Note: the PDK is modified. The flow below ran on ASAP7 with modified .lib files, in which the cells' delays, pin capacitances and power were randomly rescaled. The results are therefore not those of the original ASAP7. The other PDK files (.lef, .gds, wire RC) are unchanged.

<file path="config.mk">
export PLATFORM = asap7
export DESIGN_NAME = ws2812_rx_flat
export DESIGN_NICKNAME = d
export VERILOG_FILES = /design/src/rtl/ws2812_rx_if.sv /design/src/rtl/ws2812_rx.sv /design/src/flat_wrapper.sv
export SDC_FILE = /design/constraint.sdc
export NUM_CORES = 1
export LEC_CHECK = 0
export BC_NLDM_LIB_FILES = /design/modified/asap7sc7p5t_AO_RVT_FF_nldm_211120.lib /design/modified/asap7sc7p5t_INVBUF_RVT_FF_nldm_220122.lib /design/modified/asap7sc7p5t_OA_RVT_FF_nldm_211120.lib /design/modified/asap7sc7p5t_SIMPLE_RVT_FF_nldm_211120.lib /design/modified/asap7sc7p5t_SEQ_RVT_FF_nldm_220123.lib
export BUFFER_PORTS_ARGS = -buffer_cell BUFx2_ASAP7_75t_R
export CORE_MARGIN = 1
export CORE_UTILIZATION = 61
export CORNER = BC
export CTS_BUF_LIST = BUFx8_ASAP7_75t_R
export DETAILED_ROUTE_END_ITERATION = 6
export MAX_ROUTING_LAYER = M5
export PLACE_DENSITY_LB_ADDON = 0.05
export SLEW_MARGIN = 40
export SYNTH_ARGS = -nofsm -noshare
export SYNTH_HDL_FRONTEND = slang
export SYNTH_SLANG_ARGS = --single-unit
</file>
<file path="constraint.sdc">
# times in ps, capacitances in fF
create_clock -name clk -period 200 [get_ports clk]
set_clock_uncertainty 10 [all_clocks]
set_input_delay 30 -clock clk [delete_from_list [all_inputs] [get_ports clk]]
set_output_delay 30 -clock clk [all_outputs]
set_load 3 [all_outputs]
</file>
<file path="src/rtl/ws2812_rx_if.sv">
// ws2812_rx_if: bus bundle for the WS2812-style receiver.
//   din        serial NRZ line into the receiver
//   data       last latched pixel word
//   data_valid one-cycle pulse when data updates
//   frame_err  one-cycle pulse when an incomplete frame is discarded
//   dout       regenerated serial line towards the next device
// The slave modport is the receiver side; the master modport is whoever
// drives the line and consumes the decoded result.
interface ws2812_rx_if #(
  parameter int unsigned BITS_PER_LED = 24
) ();

  logic                    din;
  logic [BITS_PER_LED-1:0] data;
  logic                    data_valid;
  logic                    frame_err;
  logic                    dout;

  modport master (
    output din,
    input  data,
    input  data_valid,
    input  frame_err,
    input  dout
  );

  modport slave (
    input  din,
    output data,
    output data_valid,
    output frame_err,
    output dout
  );

endinterface

</file>
<file path="src/rtl/ws2812_rx.sv">
// ws2812_rx: single-wire WS2812-style NRZ receiver.
// Captures the first BITS_PER_LED bits of each frame (MSB first), forwards all
// later bits on dout with a 3-cycle din->dout latency, and latches the captured
// word on the low latch gap.
// Ports:
//   clk     system clock
//   nreset  synchronous active-low reset
//   bus     ws2812_rx_if.slave (din in; data, data_valid, frame_err, dout out)
module ws2812_rx #(
  parameter int unsigned BITS_PER_LED = 24,
  parameter int unsigned BIT_THRESH   = 6,
  parameter int unsigned RESET_CYCLES = 500
) (
  input  logic         clk,
  input  logic         nreset,
  ws2812_rx_if.slave   bus
);

  localparam int unsigned CW  = $clog2(RESET_CYCLES + 1);
  localparam int unsigned BCW = $clog2(BITS_PER_LED + 1);

  localparam logic [CW-1:0]  GAP_MAX  = CW'(RESET_CYCLES);
  localparam logic [CW-1:0]  GAP_PRE  = CW'(RESET_CYCLES - 1);
  localparam logic [CW-1:0]  HIGH_MAX = '1;
  localparam logic [CW-1:0]  THRESH   = CW'(BIT_THRESH);
  localparam logic [BCW-1:0] BIT_LAST = BCW'(BITS_PER_LED - 1);

  typedef enum logic [1:0] {
    WAIT_GAP,
    IDLE,
    RX,
    PASS
  } state_t;

  state_t                  state;
  logic                    sync1;
  logic                    din_s;
  logic                    din_q;
  logic [CW-1:0]           low_cnt;
  logic [CW-1:0]           high_cnt;
  logic [BCW-1:0]          bit_cnt;
  logic [BITS_PER_LED-1:0] shreg;
  logic [BITS_PER_LED-1:0] data;
  logic                    data_valid;
  logic                    frame_err;
  logic                    dout;

  logic rise;
  logic fall;
  logic gap;
  logic bit_val;

  // Edge detect against the registered copy of the synchronized line.
  assign rise    = din_s & ~din_q;
  assign fall    = ~din_s & din_q;
  // Gap is the single cycle in which low_cnt reaches RESET_CYCLES.
  assign gap     = ~din_s && (low_cnt == GAP_PRE);
  // high_cnt equals the synchronized high width at the falling edge.
  assign bit_val = (high_cnt >= THRESH);

  // Synchronizer, counters and receive state machine.
  always_ff @(posedge clk) begin
    if (!nreset) begin
      state      <= WAIT_GAP;
      sync1      <= 1'b0;
      din_s      <= 1'b0;
      din_q      <= 1'b0;
      low_cnt    <= '0;
      high_cnt   <= '0;
      bit_cnt    <= '0;
      shreg      <= '0;
      data       <= '0;
      data_valid <= 1'b0;
      frame_err  <= 1'b0;
      dout       <= 1'b0;
    end else begin
      sync1 <= bus.din;
      din_s <= sync1;
      din_q <= din_s;

      if (din_s) begin
        low_cnt <= '0;
      end else if (low_cnt != GAP_MAX) begin
        low_cnt <= low_cnt + 1'b1;
      end

      // The rising-edge cycle already counts as the first high cycle.
      if (rise) begin
        high_cnt <= CW'(1);
      end else if (din_s && (high_cnt != HIGH_MAX)) begin
        high_cnt <= high_cnt + 1'b1;
      end

      data_valid <= 1'b0;
      frame_err  <= 1'b0;
      dout       <= 1'b0;

      case (state)
        // Stay deaf until a full gap so we never lock on mid-stream.
        WAIT_GAP: begin
          if (gap) begin
            state <= IDLE;
          end
        end
        IDLE: begin
          if (rise) begin
            state <= RX;
          end
        end
        RX: begin
          if (fall) begin
            shreg   <= {shreg[BITS_PER_LED-2:0], bit_val};
            bit_cnt <= bit_cnt + 1'b1;
            if (bit_cnt == BIT_LAST) begin
              state <= PASS;
            end
          end else if (gap) begin
            if (bit_cnt != '0) begin
              frame_err <= 1'b1;
            end
            bit_cnt <= '0;
            state   <= IDLE;
          end
        end
        PASS: begin
          dout <= din_s;
          if (gap) begin
            data       <= shreg;
            data_valid <= 1'b1;
            bit_cnt    <= '0;
            state      <= IDLE;
          end
        end
        default: begin
          state <= WAIT_GAP;
        end
      endcase
    end
  end

  assign bus.data       = data;
  assign bus.data_valid = data_valid;
  assign bus.frame_err  = frame_err;
  assign bus.dout       = dout;

endmodule

</file>
<file path="src/flat_wrapper.sv">
// flat-port wrapper written by rule: the top's interface ports become plain ports
module ws2812_rx_flat 
#(
  parameter int unsigned BITS_PER_LED = 24,
  parameter int unsigned BIT_THRESH   = 6,
  parameter int unsigned RESET_CYCLES = 500
)
  (clk, nreset, bus_din, bus_data, bus_data_valid, bus_frame_err, bus_dout);
  ws2812_rx_if #(.BITS_PER_LED(BITS_PER_LED)) bus_i ();
  input  logic clk;
  input  logic nreset;
  input wire logic [$bits(bus_i.din)-1:0] bus_din;
  output wire logic [$bits(bus_i.data)-1:0] bus_data;
  output wire logic [$bits(bus_i.data_valid)-1:0] bus_data_valid;
  output wire logic [$bits(bus_i.frame_err)-1:0] bus_frame_err;
  output wire logic [$bits(bus_i.dout)-1:0] bus_dout;
  assign bus_i.din = bus_din;
  assign bus_data = bus_i.data;
  assign bus_data_valid = bus_i.data_valid;
  assign bus_frame_err = bus_i.frame_err;
  assign bus_dout = bus_i.dout;
  ws2812_rx #(.BITS_PER_LED(BITS_PER_LED), .BIT_THRESH(BIT_THRESH), .RESET_CYCLES(RESET_CYCLES)) u_core (.clk(clk), .nreset(nreset), .bus(bus_i));
endmodule
</file>
<file path="asap7_excerpts/config.mk">
# Some lines of asap7/config.mk
# A value set with ?= is a default, which the design's own settings replace.
export DONT_USE_CELLS          = *x1p*_ASAP7* *xp*_ASAP7*
export DONT_USE_CELLS          += SDF* ICG*
export IO_PLACER_H             ?= M4
export IO_PLACER_V             ?= M5
export PLACE_DENSITY ?= 0.60
export MIN_ROUTING_LAYER       ?= M2
export MIN_CLK_ROUTING_LAYER   ?= M4
export MAX_ROUTING_LAYER       ?= M7
</file>
<file path="asap7_excerpts/tech.lef">
# Some lines of asap7/lef/asap7_tech_1x_201209.lef
LAYER M2
  TYPE ROUTING ;
  DIRECTION HORIZONTAL ;
  WIDTH 0.018 ;
  PITCH 0.045 0.036 ;
END M2
LAYER M3
  TYPE ROUTING ;
  DIRECTION VERTICAL ;
  PITCH 0.036 ;
  WIDTH 0.018 ;
END M3
LAYER M4
  TYPE ROUTING ;
  DIRECTION HORIZONTAL ;
  PITCH 0.048 ;
  WIDTH 0.024 ;
END M4
LAYER M5
  TYPE ROUTING ;
  DIRECTION VERTICAL ;
  PITCH 0.048 ;
  WIDTH 0.024 ;
END M5
LAYER M6
  TYPE ROUTING ;
  DIRECTION HORIZONTAL ;
  PITCH 0.064 ;
  WIDTH 0.032 ;
END M6
LAYER M7
  TYPE ROUTING ;
  DIRECTION VERTICAL ;
  PITCH 0.064 ;
  WIDTH 0.032 ;
  TYPE ROUTING ;
  DIRECTION VERTICAL ;
END M7
# Some lines of asap7/lef/asap7sc7p5t_28_R_1x_220121a.lef
SITE asap7sc7p5t
  CLASS CORE ;
  SIZE 0.054 BY 0.270 ;
END asap7sc7p5t
</file>
<file path="asap7_excerpts/setRC.tcl">
# Some lines of asap7/setRC.tcl
# kohm/um and fF/um, for estimates until the routed wires are extracted.
set_layer_rc -layer M2 -resistance 4.62311E-02 -capacitance 1.84542E-01
set_layer_rc -layer M3 -resistance 3.63251E-02 -capacitance 1.53955E-01
set_layer_rc -layer M4 -resistance 2.03083E-02 -capacitance 1.89434E-01
set_layer_rc -layer M5 -resistance 1.93005E-02 -capacitance 1.71593E-01
set_layer_rc -layer M6 -resistance 1.18619E-02 -capacitance 1.76146E-01
set_layer_rc -layer M7 -resistance 1.25311E-02 -capacitance 1.47030E-01
set_wire_rc -signal -resistance 3.23151E-02 -capacitance 1.73323E-01
set_wire_rc -clock -resistance 5.13971E-02 -capacitance 1.44549E-01
</file>
<file path="asap7_excerpts/modified/cells.lib">
/* modified .lib: these are not the original PDK's values */
/* An excerpt, not the whole library; the values are the modified ones that the flow read. Cells:
   for some kinds of gate, the type with the most total area after synthesis of the first run. It
   also covers part of the worst setup path after synthesis of the first run. Delay tables are given
   for some arcs of that path, cut to the rows and columns near its slews and loads. Where several
   tables fit an arc's edges, the slowest sets its delay; tables that set no delay on this path are
   left out. Further tables are examples, with their first few index points only. Units and nominal
   conditions, the same in each file, are given once. Everything else is left out. */
/* /design/modified/asap7sc7p5t_AO_RVT_FF_nldm_211120.lib (modified) */
library (asap7sc7p5t_AO_RVT_FF_nldm_211120) {
  delay_model : table_lookup;
  capacitive_load_unit (1,ff);
  leakage_power_unit : "1pW";
  time_unit : "1ps";
  voltage_unit : "1V";
  nom_voltage : 0.77;
  lu_table_template (delay_template_7x7_x1) {
    variable_1 : input_net_transition;
    variable_2 : total_output_net_capacitance;
  }
  cell (AO21x1_ASAP7_75t_R) {
    area : 0.08748;
    leakage_power () {
      value : 63.9718;
    }
    pin (Y) {
      direction : output;
      function : "(A1 * A2) + (B)";
      timing () {
        related_pin : "A1";
        timing_sense : positive_unate;
        timing_type : combinational;
        cell_rise (delay_template_7x7_x1) {
          index_1 ("5, 10");
          index_2 ("0.72, 1.44, 2.88");
          values ( \
            "8.12163, 9.6199, 12.3035", \
            "8.69992, 10.2006, 12.8807" \
          );
        }
      }
    }
    pin (A1) {
      direction : input;
      capacitance : 0.694409;
    }
    pin (A2) {
      direction : input;
      capacitance : 0.710274;
    }
    pin (B) {
      direction : input;
      capacitance : 0.710599;
    }
  }
}
/* /design/modified/asap7sc7p5t_INVBUF_RVT_FF_nldm_220122.lib (modified) */
library (asap7sc7p5t_INVBUF_RVT_FF_nldm_211120) {
  lu_table_template (delay_template_7x7_x1) {
    variable_1 : input_net_transition;
    variable_2 : total_output_net_capacitance;
  }
  cell (BUFx2_ASAP7_75t_R) {
    area : 0.0729;
    leakage_power () {
      value : 107.853;
    }
    pin (Y) {
      direction : output;
      function : "A";
    }
    pin (A) {
      direction : input;
      capacitance : 0.444322;
    }
  }
  cell (BUFx6f_ASAP7_75t_R) {
    area : 0.1458;
    pin (Y) {
      direction : output;
      function : "A";
      timing () {
        related_pin : "A";
        timing_sense : positive_unate;
        timing_type : combinational;
        cell_fall (delay_template_7x7_x1) {
          index_1 ("5, 10, 20, 40");
          index_2 ("2.88, 5.76");
          values ( \
            "7.69699, 8.77338", \
            "8.82097, 9.88951", \
            "10.8508, 11.9359", \
            "13.7641, 14.9094" \
          );
        }
      }
    }
    pin (A) {
      direction : input;
      capacitance : 1.02653;
    }
  }
  cell (INVx1_ASAP7_75t_R) {
    area : 0.04374;
    leakage_power () {
      value : 39.7918;
    }
    pin (Y) {
      direction : output;
      function : "!A";
      timing () {
        related_pin : "A";
        timing_sense : negative_unate;
        timing_type : combinational;
        cell_rise (delay_template_7x7_x1) {
          index_1 ("5, 10, 20");
          index_2 ("0.72, 1.44");
          values ( \
            "3.24328, 4.47649", \
            "4.16623, 5.52662", \
            "5.47239, 7.2794" \
          );
        }
      }
    }
    pin (A) {
      direction : input;
      capacitance : 0.717902;
    }
  }
}
/* /design/modified/asap7sc7p5t_OA_RVT_FF_nldm_211120.lib (modified) */
library (asap7sc7p5t_OA_RVT_FF_nldm_211120) {
  lu_table_template (delay_template_7x7_x1) {
    variable_1 : input_net_transition;
    variable_2 : total_output_net_capacitance;
  }
  power_lut_template (power_template_7x7_x1) {
    variable_1 : input_transition_time;
    variable_2 : total_output_net_capacitance;
  }
  cell (OA211x2_ASAP7_75t_R) {
    area : 0.11664;
    leakage_power () {
      value : 79.1064;
    }
    pin (Y) {
      direction : output;
      function : "(A1 * B * C) + (A2 * B * C)";
      timing () {
        related_pin : "B";
        timing_sense : positive_unate;
        timing_type : combinational;
        when : "(A1 * A2 * C)";
        cell_fall (delay_template_7x7_x1) {
          index_1 ("5, 10");
          index_2 ("1.44, 2.88, 5.76");
          values ( \
            "28.8951, 32.1483, 37.3159", \
            "30.6846, 33.934, 39.1135" \
          );
        }
      }
      internal_power () {
        related_pin : "C";
        when : "(!A1 * A2 * B)";
        rise_power (power_template_7x7_x1) {
          index_1 ("5, 10");
          index_2 ("1.44, 2.88, 5.76");
          values ( \
            "0.287826, 0.295351, 0.306932", \
            "0.285157, 0.292427, 0.304108" \
          );
        }
      }
    }
    pin (A1) {
      direction : input;
      capacitance : 0.541166;
    }
    pin (A2) {
      direction : input;
      capacitance : 0.570419;
    }
    pin (B) {
      direction : input;
      capacitance : 0.437017;
    }
    pin (C) {
      direction : input;
      capacitance : 0.447261;
    }
  }
}
/* /design/modified/asap7sc7p5t_SIMPLE_RVT_FF_nldm_211120.lib (modified) */
library (asap7sc7p5t_SIMPLE_RVT_FF_nldm_250407) {
  lu_table_template (delay_template_7x7) {
    variable_1 : input_net_transition;
    variable_2 : total_output_net_capacitance;
  }
  power_lut_template (power_template_7x7) {
    variable_1 : input_transition_time;
    variable_2 : total_output_net_capacitance;
  }
  cell (AND3x1_ASAP7_75t_R) {
    area : 0.08748;
    cell_leakage_power : 85.7615;
    leakage_power () {
      value : 85.7615;
    }
    pin (Y) {
      direction : output;
      function : "(A * B * C)";
      timing () {
        related_pin : "A";
        timing_sense : positive_unate;
        timing_type : combinational;
        cell_rise (delay_template_7x7) {
          index_1 ("5, 10");
          index_2 ("0.72, 1.44, 2.88");
          values ( \
            "10.5827, 12.3027, 15.2396", \
            "11.4264, 13.1368, 16.0692" \
          );
        }
      }
    }
    pin (A) {
      direction : input;
      capacitance : 0.627189;
    }
    pin (B) {
      direction : input;
      capacitance : 0.587949;
    }
    pin (C) {
      direction : input;
      capacitance : 0.6196;
    }
  }
  cell (NAND2x1_ASAP7_75t_R) {
    area : 0.08748;
    cell_leakage_power : 66.4507;
    leakage_power () {
      value : 66.4507;
    }
    pin (Y) {
      direction : output;
      function : "(!A) + (!B)";
      timing () {
        related_pin : "A";
        timing_sense : negative_unate;
        timing_type : combinational;
        cell_rise (delay_template_7x7) {
          index_1 ("5, 10");
          index_2 ("0.72, 1.44, 2.88");
          values ( \
            "5.35091, 6.73247, 9.41802", \
            "6.48185, 7.87166, 10.5755" \
          );
        }
      }
    }
    pin (A) {
      direction : input;
      capacitance : 0.830815;
    }
    pin (B) {
      direction : input;
      capacitance : 0.832023;
    }
  }
  cell (NOR3x1_ASAP7_75t_R) {
    area : 0.16038;
    cell_leakage_power : 49.9413;
    leakage_power () {
      value : 49.9413;
    }
    pin (Y) {
      direction : output;
      function : "(!A * !B * !C)";
      timing () {
        related_pin : "A";
        timing_sense : negative_unate;
        timing_type : combinational;
        cell_rise (delay_template_7x7) {
          index_1 ("5, 10, 20");
          index_2 ("0.72, 1.44");
          values ( \
            "4.51888, 5.90922", \
            "5.43665, 6.84562", \
            "6.59618, 8.45091" \
          );
        }
      }
    }
    pin (A) {
      direction : input;
      capacitance : 1.59311;
    }
    pin (B) {
      direction : input;
      capacitance : 1.5501;
    }
    pin (C) {
      direction : input;
      capacitance : 1.50649;
    }
  }
  cell (OR3x2_ASAP7_75t_R) {
    area : 0.10206;
    pin (Y) {
      direction : output;
      function : "(A) + (B) + (C)";
      timing () {
        related_pin : "C";
        timing_sense : positive_unate;
        timing_type : combinational;
        cell_fall (delay_template_7x7) {
          index_1 ("10, 20");
          index_2 ("2.88, 5.76, 11.52");
          values ( \
            "33.0434, 38.5593, 47.8408", \
            "35.027, 40.5511, 49.8214" \
          );
        }
      }
    }
    pin (A) {
      direction : input;
      capacitance : 0.497474;
    }
    pin (B) {
      direction : input;
      capacitance : 0.465982;
    }
    pin (C) {
      direction : input;
      capacitance : 0.48899;
    }
  }
  cell (OR4x1_ASAP7_75t_R) {
    area : 0.10206;
    cell_leakage_power : 62.144;
    leakage_power () {
      value : 62.144;
    }
    pin (Y) {
      direction : output;
      function : "(A) + (B) + (C) + (D)";
      internal_power () {
        related_pin : "D";
        rise_power (power_template_7x7) {
          index_1 ("5, 10, 20");
          index_2 ("0.72, 1.44, 2.88");
          values ( \
            "0.362254, 0.374049, 0.384818", \
            "0.359116, 0.371106, 0.381019", \
            "0.355108, 0.363505, 0.373375" \
          );
        }
      }
    }
    pin (A) {
      direction : input;
      capacitance : 0.499267;
    }
    pin (B) {
      direction : input;
      capacitance : 0.46637;
    }
    pin (C) {
      direction : input;
      capacitance : 0.465374;
    }
    pin (D) {
      direction : input;
      capacitance : 0.479137;
    }
  }
  cell (XOR2x2_ASAP7_75t_R) {
    area : 0.16038;
    cell_leakage_power : 111.981;
    leakage_power () {
      value : 111.981;
    }
    pin (Y) {
      direction : output;
      function : "(A * !B) + (!A * B)";
      timing () {
        related_pin : "A";
        timing_sense : non_unate;
        timing_type : combinational;
        cell_rise (delay_template_7x7) {
          index_1 ("5, 10, 20");
          index_2 ("1.44, 2.88");
          values ( \
            "22.0626, 24.5318", \
            "23.4641, 25.9372", \
            "25.9014, 28.3766" \
          );
        }
      }
    }
    pin (A) {
      direction : input;
      capacitance : 0.85641;
    }
    pin (B) {
      direction : input;
      capacitance : 0.930296;
    }
  }
}
/* /design/modified/asap7sc7p5t_SEQ_RVT_FF_nldm_220123.lib (modified) */
library (asap7sc7p5t_SEQ_RVT_FF_nldm_220123) {
  lu_table_template (delay_template_7x7) {
    variable_1 : input_net_transition;
    variable_2 : total_output_net_capacitance;
  }
  power_lut_template (passive_power_template_7x1) {
    variable_1 : input_transition_time;
  }
  cell (DFFHQNx1_ASAP7_75t_R) {
    area : 0.2916;
    leakage_power () {
      value : 125.079;
    }
    pin (QN) {
      direction : output;
      function : "IQN";
      timing () {
        related_pin : "CLK";
        timing_sense : non_unate;
        timing_type : rising_edge;
        cell_fall (delay_template_7x7) {
          index_1 ("5, 10");
          index_2 ("1.44, 2.88, 5.76");
          values ( \
            "26.4839, 30.7585, 37.3149", \
            "27.6147, 31.8903, 38.446" \
          );
        }
      }
    }
    pin (CLK) {
      direction : input;
      capacitance : 0.422828;
      internal_power () {
        when : "(!D * !QN)";
        fall_power (passive_power_template_7x1) {
          index_1 ("5, 10, 20");
          values ( \
            "0.970818, 0.962981, 0.956007" \
          );
        }
      }
    }
    pin (D) {
      direction : input;
      capacitance : 0.503293;
    }
    ff (IQN,IQNN) {
      clocked_on : "CLK";
      next_state : "!D";
    }
  }
}
</file>
Results with the modified .lib:
The excerpt's cells in the synthesized netlist of the first run
{ "synth_cell_usage": {"columns": ["cell", "n", "area_um2"], "rows": [
  ["DFFHQNx1", 79, 23.036],
  ["OA211x2", 57, 6.648],
  ["OR4x1", 34, 3.470],
  ["INVx1", 68, 2.974],
  ["NAND2x1", 33, 2.887],
  ["BUFx2", 33, 2.406],
  ["AND3x1", 14, 1.225],
  ["NOR3x1", 3, 0.481],
  ["XOR2x2", 3, 0.481],
  ["BUFx6f", 3, 0.437],
  ["AO21x1", 3, 0.262],
  ["OR3x2", 1, 0.102],
  ["other types (16)", 54, 5.613],
  ["all cells", 385, 50.024]
]} }

Cell delays on the worst setup path before layout of the first run
OpenSTA, ideal clock, no wires.
{ "synth_launch": {"path_type": "register -> register", "launch_clock_arrival_ps": 0.0} }
{ "synth_arcs": {"columns": ["cell", "pins", "edges", "input_transition_ps", "fanout", "load_fF", "cell_delay_ps", "t_out_ps"], "rows": [
  ["DFFHQNx1", "CLK->QN", "rise->fall", 0.0, 5, 2.70, 29.1, 29.1],
  ["OR4x1", "B->Y", "fall->fall", 17.6, 2, 0.92, 31.7, 60.8],
  ["OR3x2", "C->Y", "fall->fall", 12.9, 3, 3.07, 34.0, 94.8],
  ["BUFx6f", "A->Y", "fall->fall", 16.8, 10, 5.74, 11.3, 106.1],
  ["OR4x1", "C->Y", "fall->fall", 5.6, 1, 0.43, 28.0, 134.1],
  ["OA211x2", "B->Y", "fall->fall", 9.8, 1, 0.50, 28.5, 162.7]
]} }
{ "synth_path_end": {"arrival_ps": 162.7, "required_time_ps": 181.9, "slack_ps": 19.3} }

Results with the modified .lib:
==> results.yml, run 1 <==
synthesis:
  syn_area_um2: 50.0
  avgSynthCellArea_um2: 0.130
  seq_area_frac_synth_pct: 46.1
  synth_cell_type_count: 28
  ys_warn_count: 1
  synth_fp_nets: 388
  synth_seq_cells: 79
  synthCells: 385
place:
  placed_area_um2: 52.4
  place.gp.congestion: 0.520
  dp.final_hpwl_um: 480
  portBuffers: 29
critical_path:
  path_cells: "OR4x1, OR3x2, BUFx6f, OR4x1, OA211x2"
  required_ps: 211
  path_buf_inv: 1
  cpPeakStageDelay_ps: 34
  endpoint_kind: "register"
  reg2regPathDepth: 5
  r2r_setup_slack_ps: 9
  reg2reg_to: "u_core.bus.data[1]$_SDFFE_PN0P_"
  crit_slowest_cell: "OR4x1"
  startpoint_type: "register"
  cp_max_fo: 30
  r2r-start: "u_core.low_cnt[5]$_SDFFE_PP0P_"
  crit_arrival_ps: 203
  path_delay_family: "simple AND/OR/NAND/NOR gates"
  path_class: "register to register"
  cp.depth: 5
  critPathLaunch: "u_core.low_cnt[5]$_SDFFE_PP0P_"
  critPathCapture: "u_core.bus.data[1]$_SDFFE_PN0P_"
  crit_top_cell: "OR4x1"
power_and_ir_drop:
  pwr-share-clk_pct: 37.3
  p_sw_w: 0.000198
  p_int_w: 0.00114
  p_leak_nw: 33.8
  swShare_pct: 14.8
  power.share.combinational_pct: 2.3
  p_per_area_mw_per_mm2: 24600
  peakVddDrop_mv: 6.07
  pwr-share-seq_pct: 60.5
timing:
  grt_setup_unrepaired: "no"
  fmax_mhz: 5230
  relSlewSlack_pct: 77.9
  slew_viol_final: 0
  period_share_pct: 95.7
  tightest_slew_ps: 70.6
  fin_crit_ps: 191
  setup-violations-final: 0
  finalSetupTns_ps: 0
  finalHoldViolCount: 0
clock_tree:
  postCtsHoldBufs: 0
  cts_setup_buffers: 0
  cts_buffers: 9
  cts-root-buf: "BUFx8"
  insertion_delay_ps: 25
  cts-resized-gates: 0
  cts_max_path_buffers: 2
  cts_tree: "built"
  numClockSinks: 79
  cts_max_level: 3
  clk_pin_slew_ps: 8
final_layout:
  num-nets-final: 404
  drive_above_1_share_pct: 33.1
  fill_cells: 418
  final_area_um2: 54.5
  seq_area_um2: 23.0
  multi_input_area_um2: 21.2
  area_growth_pct: 9.04
  diodes: 0
floorplan:
  chipHeight_um: 11.1
  initial_core_util_pct: 62.3
  design.core.area_um2: 80.4
  die_x_um: 11.1
  io_pins: 30
  fp.dieArea_um2: 122
  num_rows: 33
global_routing:
  overflow: 0
  first_global_vias: 3018
  grt_pass1_wl_mm: 1.30
  grt_use_total_pct: 10.3
  grt_max_degree: 39
drt:
  routed_wl_um: 756
  drt-vias-per-instance: 6.94
  drtPass1Iterations: 4
  wl_m3_um: 363
  route.m4.wl_um: 46
  wl_per_cell_um: 1.61
  vias: 3271
  drtIter0Drc: 159
  antenna_left: 0
  drc: 0
  drt-m2-wl_um: 327
min_path:
  hold_class: "primary input to register"
  min-delay-start: "bus_din"
  hold_depth: 2
job:
  max_cap_violations: 0
status:
  status: "finished, final reports clean"
flip-flops by register name, indices dropped and copies added, names as in the netlist:
signal and count:
u_core.bus.dout 1, u_core.din_q 1, u_core.high_cnt 9, u_core.shreg 24, u_core.state 2, u_core.din_s 1, u_core.low_cnt 9, u_core.bit_cnt 5
u_core.bus.frame_err 1, u_core.bus.data_valid 1, u_core.sync1 1, u_core.bus.data 24
how the worst min path moves through the flow:
stage                              endpoint  slack, ps
detailed placement  u_core.din_s$_SDFF_PN0_         14
CTS                 u_core.sync1$_SDFF_PN0_          2
finish              u_core.sync1$_SDFF_PN0_          2
global route        u_core.sync1$_SDFF_PN0_          1
global placement    u_core.din_s$_SDFF_PN0_         14
floorplan           u_core.din_s$_SDFF_PN0_         13
power by group through the flow:
stage	clock, W	sequential [W]	combinational, W
global route	0.000519	0.000809	0.0000318
detailed placement	0	0.000827	0.0000304
global placement	0	0.000827	0.0000303
floorplan	0	0.000825	0.0000307
finish	0.000499	0.000810	0.0000304
CTS	0.000503	0.000811	0.0000305
cells in the final DEF, fill, tap and decap left out, types with 6 or more instances in the layout:
cell type	count
AND2x2	12
AND3x1	14
BUFx2	29
BUFx3	10
BUFx8	11
DFFHQNx1	79
INVx1	69
NAND2x1	33
OA211x2	57
OAI21x1	6
OR3x1	10
OR4x1	34
area by class of cell:
type                            count  share of cell area (%)
Sequential cell                    79                    42.2
Multi-Input combinational cell    202                    38.8
Timing Repair Buffer               41                    6.01
Inverter                           68                    5.45
Clock buffer                       11                    3.53
Tap cell                           66                    3.53
Clock inverter                      4                   0.428
kinds of logic after synthesis:
kind of cell | synth area share, %
AOI/OAI and AO/OA | 17.6
xor gates and xnor gates | 0.962
buffers and inverters | 11.6
DFF | 46.1
and+or+nand+nor | 23.8
metrics by stage:
| step | hold WS, ps | total power, W | worst slack, ps | util (%) | instances |
|---|---|---|---|---|---|
| 6_report | 2.01 | 0.00134 | 8.64 | 67.9 | 471 |
| 3_5_place_dp | 13.9 | 0.000857 | 13.6 | 65.2 | 456 |
| 2_1_floorplan | 13.2 | 0.000856 | 19.3 | - | 385 |
| 4_1_cts | 1.99 | 0.00134 | 15.9 | 67.9 | 471 |
| 5_1_grt | 1.04 | 0.00136 | 9.95 | 67.9 | 471 |
| 3_3_place_gp | 13.5 | 0.000857 | 14.6 | 65.2 | 456 |
metal layers:
layer	vias up	share of wire (%)	GRT usage [%]
M6	0	0	-
M7	-	0	-
M4	27	6.1	2.43
M3	141	48	15.1
M5	0	2.5	2.66
M1	1344	-	-
M2	1759	43	18.6
synth_stat cells, drive strengths merged:
cell | n | area, um^2
OA31 | 1 | 0.219
INV | 68 | 2.97
AND3 | 14 | 1.22
NOR2 | 5 | 0.437
DFFHQN | 79 | 23.0
AO221 | 1 | 0.146
AO32 | 2 | 0.233
OA211 | 57 | 6.65
NAND2 | 33 | 2.89
XOR2 | 3 | 0.481
OR3 | 11 | 0.977
AOI221 | 1 | 0.204
AO21 | 3 | 0.262
AND5 | 2 | 0.233
OA21 | 1 | 0.102
OR4 | 34 | 3.47
OR2 | 4 | 0.379
OAI21 | 6 | 0.700
AND4 | 5 | 0.510
OR5 | 2 | 0.233
AOI211 | 1 | 0.175
AND2 | 12 | 1.05
AOI21 | 1 | 0.117
NOR3 | 3 | 0.481
BUF | 36 | 2.84
Power figures use the tool's default switching activity.
==> run 2, diff against run 1 <==
--- a/config.mk
+++ b/config.mk
@@ -13,7 +13,7 @@
 export CTS_BUF_LIST = BUFx8_ASAP7_75t_R
 export DETAILED_ROUTE_END_ITERATION = 6
 export MAX_ROUTING_LAYER = M5
-export PLACE_DENSITY_LB_ADDON = 0.05
+export PLACE_DENSITY = 0.82
 export SLEW_MARGIN = 40
 export SYNTH_ARGS = -nofsm -noshare
 export SYNTH_HDL_FRONTEND = slang
Results with the modified .lib:
==> run 2 against run 1 <==
Net effect:
- total power is essentially flat
- sequential share of layout area rose by 0.091 points
- combinational power decreased by 1%
- critical endpoint is now u_core.bus.data[8]$_SDFFE_PN0P_
- non-clock buffer count fell by 1
- critical path depth unchanged
- critical path type unchanged
- core utilization down 0.15 points
- clock power barely moved
- final cell count unchanged
- via count rose by 0.28%
- first-iteration DRC count decreased by 23%
- largest cell class unchanged
- sequential power barely moved
- wire length is 0.13% lower
==> results.yml, run 2 (same netlist as run 1, synthesis figures left out) <==
power_and_ir_drop:
  pwr-share-clk_pct: 37.4
  p_leak_nw: 33.6
  swShare_pct: 16.1
  peakVddDrop_mv: 6.68
  p_int_w: 0.00112
  power.share.combinational_pct: 2.2
  pwr-share-seq_pct: 60.4
  p_per_area_mw_per_mm2: 24600
  p_sw_w: 0.000215
  power.total_w: 0.00134
place:
  place.gp.congestion: 0.539
  dp.final_hpwl_um: 496
  portBuffers: 29
floorplan:
  die_x_um: 11.1
  chipHeight_um: 11.1
  initial_core_util_pct: 62.3
  num_rows: 33
  design.core.area_um2: 80.4
  io_pins: 30
  fp.dieArea_um2: 122
clock_tree:
  cts_setup_buffers: 0
  cts_max_level: 3
  clk_pin_slew_ps: 8
  cts-resized-gates: 0
  cts_tree: "built"
  insertion_delay_ps: 26
  cts-root-buf: "BUFx8"
  cts_max_path_buffers: 2
  numClockSinks: 79
  postCtsHoldBufs: 0
  cts_buffers: 9
timing:
  relSlewSlack_pct: 84.1
  finalHoldViolCount: 0
  fin_crit_ps: 189
  tightest_slew_ps: 50.9
  setup-violations-final: 0
  period_share_pct: 94.5
  grt_setup_unrepaired: "no"
  slew_viol_final: 0
  finalSetupTns_ps: 0
  fmax_mhz: 5290
critical_path:
  reg2regPathDepth: 5
  cp.depth: 5
  crit_arrival_ps: 201
  critPathLaunch: "u_core.low_cnt[5]$_SDFFE_PP0P_"
  cp_max_fo: 20
  startpoint_type: "register"
  r2r_setup_slack_ps: 11
  r2r-start: "u_core.low_cnt[5]$_SDFFE_PP0P_"
  crit_slowest_cell: "OR4x1"
  critPathCapture: "u_core.bus.data[8]$_SDFFE_PN0P_"
  path_class: "register to register"
  crit_top_cell: "OR4x1"
  path_buf_inv: 1
  required_ps: 212
  endpoint_kind: "register"
  path_cells: "OR4x1, OR3x2, BUFx3, OR4x1, OA211x2"
  cpPeakStageDelay_ps: 34
  path_delay_family: "simple AND/OR/NAND/NOR gates"
  reg2reg_to: "u_core.bus.data[8]$_SDFFE_PN0P_"
global_routing:
  grt_max_degree: 47
  grt_pass1_wl_mm: 1.29
  grt_use_total_pct: 10.4
  overflow: 0
  first_global_vias: 3084
final_layout:
  drive_above_1_share_pct: 33.3
  fill_cells: 412
  largest_registers: "u_core.bus.data x24, u_core.shreg x24"
  diodes: 0
  num-nets-final: 403
  finish.utilization_pct: 67.7
  area_growth_pct: 8.80
  mostFrequentLayoutCell: "DFFHQNx1"
  final_cell_mix: "79 x DFFHQNx1, 68 x INVx1, 57 x OA211x2, 34 x OR4x1, 33 x NAND2x1"
drt:
  drc: 0
  route.m4.wl_um: 62
  drtIter0Drc: 123
  routed_wl_um: 755
  antenna_left: 0
  drt-vias-per-instance: 6.96
  wl_per_cell_um: 1.60
  drtPass1Iterations: 4
  vias: 3280
  wl_m3_um: 361
  drt-m2-wl_um: 307
job:
  max_cap_violations: 0
status:
  status: "finished, final reports clean"
min_path:
  hold_class: "primary input to register"
## run 2: cell count changes in the layout (fill, tap and decap cells not counted)
cell / previous run / this run
INVx2: 2 / 3
BUFx6f: 2 / 1
INVx1: 69 / 68
BUFx8: 11 / 10
INVx3: 1 / 0
INVx4: 0 / 3
## run 2: layer usage
metal,global-route usage [%],up-vias,part of all wire [%]
M7,-,-,0
M3,14.9,176,48
M2,18.5,1732,41
M1,-,1343,-
M5,3.14,0,3.3
M4,2.73,29,8.2
M6,-,0,0
## run 2: metrics by stage
stage	instance area, um^2	worst slack (ps)	std cells	hold WS, ps
finish	54.4	11.0	471	1.09
global route	54.4	10.3	471	0.659
CTS	54.4	13.6	471	1.20
detailed placement	52.2	11.1	455	13.5
global placement	52.2	13.8	455	13.6
floorplan	50.0	19.3	385	13.2
## run 2: worst min-delay path by stage
stage	cells past startpoint	end	slack (ps)	startpoint
2_1_floorplan	1	u_core.din_s$_SDFF_PN0_	13	u_core.sync1$_SDFF_PN0_
3_3_place_gp	1	u_core.din_s$_SDFF_PN0_	14	u_core.sync1$_SDFF_PN0_
3_5_place_dp	1	u_core.din_s$_SDFF_PN0_	13	u_core.sync1$_SDFF_PN0_
4_1_cts	2	u_core.sync1$_SDFF_PN0_	1	bus_din
5_1_grt	2	u_core.sync1$_SDFF_PN0_	0.7	bus_din
6_report	2	u_core.sync1$_SDFF_PN0_	1	bus_din
## run 2: area by class of cell
class	instances	area [um^2]	share of cell area [%]
tap	66	1.92	3.54
clock inverter	6	0.437	0.804
clock buffer	10	1.75	3.21
timing repair buffer	40	3.13	5.76
multi-input combinational	202	21.2	38.9
sequential	79	23.0	42.3
inverter	68	2.97	5.46
## run 2: power groups by stage
stage	Sequential [W]	Combinational, W	Clock (W)
global route	0.000807	0.0000314	0.000522
CTS	0.000810	0.0000300	0.000504
floorplan	0.000825	0.0000307	0
finish	0.000809	0.0000300	0.000500
global placement	0.000827	0.0000297	0
detailed placement	0.000827	0.0000300	0
==> run 3, diff against run 2 <==
--- a/config.mk
+++ b/config.mk
@@ -5,12 +5,14 @@
 export SDC_FILE = /design/constraint.sdc
 export NUM_CORES = 1
 export LEC_CHECK = 0
+export ABC_AREA = 1
 export BC_NLDM_LIB_FILES = /design/modified/asap7sc7p5t_AO_RVT_FF_nldm_211120.lib /design/modified/asap7sc7p5t_INVBUF_RVT_FF_nldm_220122.lib /design/modified/asap7sc7p5t_OA_RVT_FF_nldm_211120.lib /design/modified/asap7sc7p5t_SIMPLE_RVT_FF_nldm_211120.lib /design/modified/asap7sc7p5t_SEQ_RVT_FF_nldm_220123.lib
 export BUFFER_PORTS_ARGS = -buffer_cell BUFx2_ASAP7_75t_R
 export CORE_MARGIN = 1
-export CORE_UTILIZATION = 61
+export CORE_UTILIZATION = 62
 export CORNER = BC
 export CTS_BUF_LIST = BUFx8_ASAP7_75t_R
+export CTS_CLUSTER_DIAMETER = 15
 export DETAILED_ROUTE_END_ITERATION = 6
 export MAX_ROUTING_LAYER = M5
 export PLACE_DENSITY = 0.82
Results with the modified .lib:
==> run 3 against run 2 <==
Net effect:
- first-iteration DRC count shrank 35%
- sequential power is essentially flat
- critical path type unchanged
- wire length grew 2.1%
- via count grew 2.7%
- total power shrank 0.82%
==> results.yml, run 3 <==
drt:
  wl_per_cell_um: 1.41
  drc: 0
  vias: 3367
  routed_wl_um: 771
  drt-vias-per-instance: 6.14
  drtPass1Iterations: 3
  drtIter0Drc: 80
  antenna_left: 0
synthesis:
  avgSynthCellArea_um2: 0.130
  synth_cell_type_count: 26
  synth.most_common_cell: "INVx1"
  seq_area_frac_synth_pct: 39.4
  ys_warn_count: 1
  syn_area_um2: 58.4
  yosys-top-cells-count: "88 x INVx1, 79 x DFFHQNx1, 65 x AOI21x1"
  synth_top_area_share_pct: 39.4
  synthCells: 451
  yosys.area.top_type: "DFFHQNx1"
  synth_ff_type: "DFFHQNx1"
  synthTopCellsByArea: "DFFHQNx1 39%, AOI21x1 13%, NAND3x1 9.1%, INVx1 6.6%, NAND2x1 5.7%"
  synth_fp_nets: 454
  synth-async-reset-ratio_pct: 0
  synth_seq_cells: 79
job:
  max_cap_violations: 0
min_path:
  hold_class: "primary input to register"
final_layout:
  final_cell_mix: "89 x INVx1, 79 x DFFHQNx1, 65 x AOI21x1, 38 x NAND2x1, 37 x AO21x1"
  final_area_um2: 63.0
  largest_registers: "u_core.bus.data x24, u_core.shreg x24"
  area_growth_pct: 7.83
  num-nets-final: 476
  stdcell_count: 548
  diodes: 0
  drive_above_1_share_pct: 19.2
  mostFrequentLayoutCell: "INVx1"
critical_path:
  r2r-start: "u_core.din_s$_SDFF_PN0_"
  startpoint_type: "register"
  endpoint_kind: "register"
  r2r_setup_slack_ps: 41
  cp_max_fo: 34
  path_class: "register to register"
  critPathCapture: "u_core.bit_cnt[1]$_SDFFE_PN0P_"
  reg2regPathDepth: 6
  crit_arrival_ps: 166
  reg2reg_to: "u_core.bit_cnt[1]$_SDFFE_PN0P_"
  required_ps: 207
  critPathLaunch: "u_core.din_s$_SDFF_PN0_"
place:
  place.gp.congestion: 0.519
  dp.final_hpwl_um: 566
  placed_area_um2: 60.9
  dp.cells: 532
  portBuffers: 29
timing:
  fin_hold_ws_ps: 0.595
  finalHoldViolCount: 0
  tightest_slew_ps: 60.1
  fmax_mhz: 6290
  relSlewSlack_pct: 81.2
  period_share_pct: 79.4
  grt_setup_unrepaired: "no"
  setup-violations-final: 0
  fin_crit_ps: 159
  finalSetupTns_ps: 0
  slew_viol_final: 0
global_routing:
  grt_use_total_pct: 9.71
  grt_pass1_wl_mm: 1.37
  overflow: 0
  first_global_vias: 3209
  grt_max_degree: 36
floorplan:
  fp.dieArea_um2: 137
  chipHeight_um: 11.7
  io_pins: 30
  num_rows: 35
  initial_core_util_pct: 64.0
  design.core.area_um2: 91.3
  die_x_um: 11.7
clock_tree:
  cts_max_level: 3
  cts_tree: "built"
  cts_buffers: 9
  cts-resized-gates: 0
  insertion_delay_ps: 25
  postCtsHoldBufs: 0
  clk_pin_slew_ps: 8
  numClockSinks: 79
  cts_max_path_buffers: 2
  cts-root-buf: "BUFx8"
  cts_setup_buffers: 0
status:
  status: "finished, final reports clean"
power_and_ir_drop:
  p_per_area_mw_per_mm2: 21100
  peakVddDrop_mv: 7.41
  p_leak_nw: 36.0
-- run 3: changes by cell type after synthesis, sizes merged, moves of 4 or more --
cell,change
AND2,-4
OAI21,-5
BUF,-11
NAND2,+26
OR2,-4
OR3,-10
INV,+22
NAND3,+34
AOI21,+64
NOR2,+23
AO21,+34
OR4,-34
OA211,-57
-- run 3: cells by family (layout without fill, tap and decap cells) --
family                 Yosys count  after routing  synth area share [%]
AND/OR/NAND/NOR                145            145                  28.7
AO/OA/AOI/OAI                  108            108                  19.9
buffers and inverters          115            142                  10.9
flip-flops                      79             79                  39.4
XOR/XNOR                         4              4                  1.10
-- run 3: metrics by stage --
stage	total power (W)	setup slack [ps]	util, %
floorplan	0.000866	72.0	-
global placement	0.000867	43.3	66.7
detailed placement	0.000868	41.9	66.7
CTS	0.00133	43.2	69.0
global route	0.00135	36.5	69.0
finish	0.00133	41.1	69.0
-- run 3: cell type report --
class / instances / area (um^2)
repair buffers: 36 / 2.84
flip-flops and latches: 79 / 23.0
clock buffers: 9 / 1.57
fillers: 496 / 28.3
multi-input cells: 257 / 29.1
well taps: 70 / 2.04
inverters: 90 / 3.97
clock inverters: 7 / 0.496
-- run 3: per-layer routing --
metal | GRT usage, % | routed length [um] | vias to the layer above
M1 | - | - | 1447
M2 | 16.5 | 319 | 1807
M3 | 15.2 | 387 | 91
M4 | 1.97 | 43 | 22
M5 | 2.62 | 21 | 0
M6 | - | 0 | 0
M7 | - | 0 | -
-- run 3: power breakdown --
group          leakage [nW]  internal (W)  switching, W
sequential             10.8      0.000805    0.00000441
clock                  2.10      0.000281      0.000197
combinational          23.1     0.0000151     0.0000250
total                  36.0       0.00110      0.000226
-- run 3: worst min-delay path by stage --
| stage | startpoint | endpoint | slack (ps) | depth (start not counted) |
|---|---|---|---|---|
| 5_1_grt | bus_din | u_core.sync1$_SDFF_PN0_ | 0.2 | 3 |
| 3_5_place_dp | u_core.sync1$_SDFF_PN0_ | u_core.din_s$_SDFF_PN0_ | 14 | 1 |
| 2_1_floorplan | u_core.sync1$_SDFF_PN0_ | u_core.din_s$_SDFF_PN0_ | 13 | 1 |
| 4_1_cts | bus_din | u_core.sync1$_SDFF_PN0_ | 0.01 | 3 |
| 6_report | bus_din | u_core.sync1$_SDFF_PN0_ | 0.6 | 3 |
| 3_3_place_gp | u_core.sync1$_SDFF_PN0_ | u_core.din_s$_SDFF_PN0_ | 13 | 1 |
-- run 3: worst max-delay path, stage by stage, from the launching register on --
cell      delay (ps)
DFFHQNx1          43
INVx2             12
NOR2x1            13
NAND3x2            6
BUFx3             19
OR3x1             34
AOI21x1            6
